==> config.mk <==
export PLATFORM = ihp-sg13g2
export DESIGN_NAME = spi_word_rx
export DESIGN_NICKNAME = d
export VERILOG_FILES = /design/src/rtl/spi_word_rx.sv
export SDC_FILE = /design/constraint.sdc
export NUM_CORES = 1
export LEC_CHECK = 0
export BUFFER_PORTS_ARGS = -buffer_cell sg13g2_buf_2
export CORE_MARGIN = 30
export CORE_UTILIZATION = 45
export DETAILED_ROUTE_END_ITERATION = 10
export PLACE_DENSITY = 0.66
export REMOVE_ABC_BUFFERS = 1
export SKIP_LAST_GASP = 1
export SYNTH_ARGS = -nofsm -noshare
export SYNTH_HDL_FRONTEND = slang
export SYNTH_SLANG_ARGS = --single-unit
==> constraint.sdc <==
create_clock -name clk -period 2.94 [get_ports clk]
set_input_delay 0.147 -clock clk [delete_from_list [all_inputs] [get_ports clk]]
set_output_delay 0.147 -clock clk [all_outputs]
set_load 0.01 [all_outputs]
==> src/rtl/spi_word_rx.sv <==
// Purpose: SPI mode-0 receive endpoint; oversamples cs/sclk/sdi on clk and reassembles WIDTH-bit words.
// Latency: data/data_valid update on the 2nd clk edge after the edge that first samples the final sclk high.
// Backpressure: none; data_valid is a one-cycle pulse and the consumer must take it when it appears.
//
// Ports:
//   clk        system clock, all logic on its rising edge
//   rst        synchronous active-high reset
//   cs         chip select, active low, asynchronous
//   sclk       serial clock, asynchronous, idles low
//   sdi        serial data, valid at sclk rising edge
//   data       last complete received word (held until the next data_valid)
//   data_valid one-cycle pulse when data updates
//   frame_err  one-cycle pulse when cs rises with a partial word collected
//   busy       high while a frame is active (synchronised cs low)
module spi_word_rx #(
  parameter int WIDTH     = 16,
  parameter bit MSB_FIRST = 1'b1
) (
  input  logic             clk,
  input  logic             rst,
  input  logic             cs,
  input  logic             sclk,
  input  logic             sdi,
  output logic [WIDTH-1:0] data,
  output logic             data_valid,
  output logic             frame_err,
  output logic             busy
);

  localparam int CW = (WIDTH > 2) ? $clog2(WIDTH) : 1;
  localparam logic [CW-1:0] LAST_BIT = CW'(WIDTH - 1);

  typedef enum logic {
    IDLE,
    ACTIVE
  } state_t;

  state_t state, state_nxt;

  // Two-flop synchronisers plus one delay flop on cs and sclk for edge detection.
  // cs resets high so a frame only starts on an observed high-to-low transition.
  logic cs_s1, cs_s2, cs_d;
  logic sclk_s1, sclk_s2, sclk_d;
  logic sdi_s1, sdi_s2;

  always_ff @(posedge clk) begin
    if (rst) begin
      cs_s1   <= 1'b1;
      cs_s2   <= 1'b1;
      cs_d    <= 1'b1;
      sclk_s1 <= 1'b0;
      sclk_s2 <= 1'b0;
      sclk_d  <= 1'b0;
      sdi_s1  <= 1'b0;
      sdi_s2  <= 1'b0;
    end else begin
      cs_s1   <= cs;
      cs_s2   <= cs_s1;
      cs_d    <= cs_s2;
      sclk_s1 <= sclk;
      sclk_s2 <= sclk_s1;
      sclk_d  <= sclk_s2;
      sdi_s1  <= sdi;
      sdi_s2  <= sdi_s1;
    end
  end

  logic sclk_rise, cs_fall, cs_rise;
  assign sclk_rise = sclk_s2 & ~sclk_d;
  assign cs_fall   = ~cs_s2 & cs_d;
  assign cs_rise   = cs_s2 & ~cs_d;

  logic [CW-1:0]    bitcnt;
  logic [WIDTH-1:0] shreg;
  logic [WIDTH-1:0] shifted;

  // Shift direction decides where the first bit ends up once the word is full.
  assign shifted = MSB_FIRST ? {shreg[WIDTH-2:0], sdi_s2} : {sdi_s2, shreg[WIDTH-1:1]};

  logic start, shift_en, word_done, abort;

  always_ff @(posedge clk) begin
    if (rst) begin
      state <= IDLE;
    end else begin
      state <= state_nxt;
    end
  end

  // cs_rise has priority over a coincident sclk_rise: that bit is dropped and
  // the partial-word test uses the count from before the dropped edge.
  always_comb begin
    state_nxt = state;
    start     = 1'b0;
    shift_en  = 1'b0;
    word_done = 1'b0;
    abort     = 1'b0;
    case (state)
      IDLE: begin
        if (cs_fall) begin
          state_nxt = ACTIVE;
          start     = 1'b1;
        end
      end
      ACTIVE: begin
        if (cs_rise) begin
          state_nxt = IDLE;
          abort     = (bitcnt != '0);
        end else if (sclk_rise) begin
          shift_en  = 1'b1;
          word_done = (bitcnt == LAST_BIT);
        end
      end
      default: state_nxt = IDLE;
    endcase
  end

  always_ff @(posedge clk) begin
    if (rst) begin
      bitcnt     <= '0;
      shreg      <= '0;
      data       <= '0;
      data_valid <= 1'b0;
      frame_err  <= 1'b0;
    end else begin
      data_valid <= word_done;
      frame_err  <= abort;
      if (start || abort) begin
        bitcnt <= '0;
        shreg  <= '0;
      end else if (shift_en) begin
        if (word_done) begin
          data   <= shifted;
          bitcnt <= '0;
          shreg  <= '0;
        end else begin
          shreg  <= shifted;
          bitcnt <= bitcnt + CW'(1);
        end
      end
    end
  end

  assign busy = (state == ACTIVE);

endmodule

Word level (Yosys, flattened, before mapping)
Index checks and enable logic that the tools add are counted.
{"block": "classes", "shift": 0, "reduce_logical": 4, "mux": 14, "bitwise": 8, "n_lt_le_gt_ge": 0, "n_eq_ne": 1, "add_sub_neg": 1, "multipliers": 0, "n_div": 0}
{"operator": "$mux W15", "count": 1}
{"operator": "$mux W1", "count": 11}
{"operator": "$not A1 Y1", "count": 5}
{"operator": "$add A4 B1 Y4 const B", "count": 1}
{"operator": "$eq A4 B4 Y1 const B", "count": 1}
{"operator": "$mux W4", "count": 1}
{"operator": "$reduce_bool A4 Y1", "count": 1}
{"operator": "$and A1 B1 Y1", "count": 3}
{"operator": "$reduce_and A3 Y1", "count": 1}
{"operator": "$pmux W1 S2", "count": 1}
{"operator": "$reduce_or A2 Y1", "count": 1}
{"operator": "$logic_or A1 B1 Y1", "count": 1}
{"block": "word_totals", "latchBits": 0, "wordCells": 42, "reg_bits": 46, "ram_bits": 0, "inputBits": 5, "n_memories": 0, "romBits": 0, "out_inout_bits": 19}

Longest topological paths before layout
{"block": "depth", "ltp_word": 7, "depth_mapped": 7, "ltp_nobuf": 4}

Worst setup path before layout
Ideal clock, no wire load.
{"block": "synth_path", "path_type": "reg2reg", "startpoint": "reg bitcnt[2]", "endpoint": "reg data[10]", "period_less_slack_ns": 1.042, "setup_slack_ns": 1.898, "t_arrival_ns": 0.915, "stages_incl_launch_ff": 7, "setup_time_ns": 0.127, "path_cell_list": "dfrbpq_1 -> nand4_1 -> buf_4 -> nor4_2 -> buf_8 -> nand2_2 -> a21oi_2"}
{"block": "synth_between", "elab_chain_len": 6}
{"item": "start: declaration", "line_no": "73", "source": "logic [CW-1:0] bitcnt;"}
{"item": "start signal: assignment", "line_no": "138", "source": "bitcnt <= bitcnt + CW'(1);"}
{"item": "branches (longest 5 deep; another with $eq A4 B4 Y1)"}
{"item": "$reduce_and A3 Y1 (no line) (*)"}
{"item": "end signal: assignment", "line_no": "133", "source": "data <= shifted;"}
{"item": "end: declaration", "line_no": "24", "source": "output logic [WIDTH-1:0] data,"}
Every way passes the cells marked *.
A chain may end at the register's enable or synchronous reset.

Worst setup path in the final report
{"block": "layout_path", "startpoint": "reg bitcnt[1]", "endpoint": "reg data[14]"}
The elaborated chain is that of the path after synthesis.

==> metrics.csv <==
metric,value,unit
dieArea,0.02264,mm2
clkTransAtPathRegs,0.04,ns
cts-buffers-inserted,9,
p_total,0.001115,W
hold_path.class,input port to flip-flop,
cts_max_path_buffers,2,
crit_fanout,8,
worstPathRequired,3.04,ns
grt_pass1_wl,9086,um
synth_cells,197,
layout-drive-gt1-share,20.07,%
netlist_area,0.003681,mm2
rsz0062_at_grt,false,
path_class,flip-flop to flip-flop,
area_growth,18.04,%
ant_nets,0,
tightest_slew,0.3581,ns
num_rows,23,
overflow,0,
layout_common_cells,"dfrbpq_1 (46), tiehi (46), nand2_1 (39)",
h-tree-depth,3,
nets,284,
drt_iter0_drc,60,
utilization,55.68,%
clock_sinks,46,
ctsResizeCount,0,
tns,0,ns
status,completed,
cts_tree,done,
grt_pass1_vias,1528,
setup_viol,0,
ir_drop,1587,uV
startpoint_type,flip-flop,
placed_cells,268,
port-buffer-count,23,
ys_seq_area_share,61.21,%
wirelength,5573,um
core_area,0.007804,mm2
whs,0.07073,ns
boundaryPins,24,
end_kind,flip-flop,
largest_reg_flops,16,
relSlewSlack,85.72,%
synth_cell_types,28,
skew,0.004004,ns
track_usage,3.612,%
ys.warnings.count,1,
cts_setup_buffers,0,
ys_ff_latch,46,
dr.pass1.iters,4,
fmax,0.8000,GHz
r2r_start,bitcnt[1],
drc,0,
route.metal4.wl,67,um
gp_congestion,0.4717,
hold_viol,0,
grt_max_degree,9,
drv_fanout,0,
slew_violations,0,
syn_avg_cell_area,18.69,um2
root_buffer,buf_4,
cts_hold_buffers,0,
dr_wl_metal3,2372,um
wl_metal2,3133,um
crit_start,bitcnt[1],
p_leak,228.9,nW
arrival,1.35,ns
fin_crit,1.250,ns
vias_per_cell,5.201,
wire_per_inst,19.97,um
fp.dieW,150.5,um
insertion_delay,0.22,ns
die_h,150.5,um
top_layer_used,Metal4,
antenna_found_initial,0,
start_util,47.18,%
min_from,sdi,
power_density,256.6,mW/mm2
drv_cap,0,
num_tap_cells,0,
fin_cells,279,
synth_top_flop_cell,dfrbpq_1,
period_share,42.52,%
vias,1451,
antenna_cells,0,
largest-register,data,
dpl.hpwl,4287,um
top_regs,"data (16), shreg (15), bitcnt (4)",
==> worst max-delay path: stages, from the launching register on <==
cell and delay [ns]:
dfrbpq_1 0.22, nand4_1 0.19, nor4_2 0.26, buf_1 0.28, nand2_1 0.11, a21oi_1 0.07
==> synthesized netlist by cell type (5+ instances only) <==
master	n	area, um2
nand2_2	11	119.8
nor2_1	5	36.29
nor2b_1	7	63.50
a21oi_2	10	145.2
a21oi_1	23	208.7
dfrbpq_1	46	2253
buf_1	6	43.55
nand3_1	16	145.2
nand2_1	39	283.0
buf_2	6	54.43
==> area by class of cell <==
cell class                 count  area (um2)
fill                         449        3458
sequential                    46        2253
multi-input combinational    133        1268
tie                           46       333.8
timing repair buffer          40       332.0
clock buffer                   9       130.6
inverter                       3       16.33
clock inverter                 2       10.89
==> through the flow <==
step | cell area, um2 | worst slack, ns
after floorplan | 3872 | 1.194
after detailed placement | 4204 | 1.693
after global routing | 4345 | 1.557
final | 4345 | 1.690
after global placement | 4204 | 1.713
after CTS | 4345 | 1.670
==> final timing paths <==
| check | to | slack, ns | cells after the start |
|---|---|---|---|
| max | data[14] | 1.69 | 5 |
| min | sdi_s1 | 0.07 | 2 |
| max reg2reg | data[14] | 1.69 | 5 |
| min reg2reg | sdi_s2 | 0.27 | 1 |
==> cell families after synthesis <==
logic type                Yosys count  share of synthesized area (%)
AOI/OAI and AO/OA                  34                          9.857
xor gates and xnor gates            4                          1.577
buffers and inverters              17                          4.140
DFF                                46                          61.21
other                               1                         0.1971
and+or+nand+nor                    95                          23.02
==> layer usage <==
metal,vias up,GRT usage (%)
Metal2,625,9.431
Metal4,0,0
Metal5,-,0
Metal1,810,-
Metal3,16,5.460
==> report_power, final <==
part	switching (W)	internal (W)	total [W]
logic	0.0000182	0.00000713	0.0000253
registers	0.00000250	0.000846	0.000848
clock network	0.000127	0.000114	0.000242
total	0.000148	0.000967	0.00112
Power figures use the tool's default switching activity.
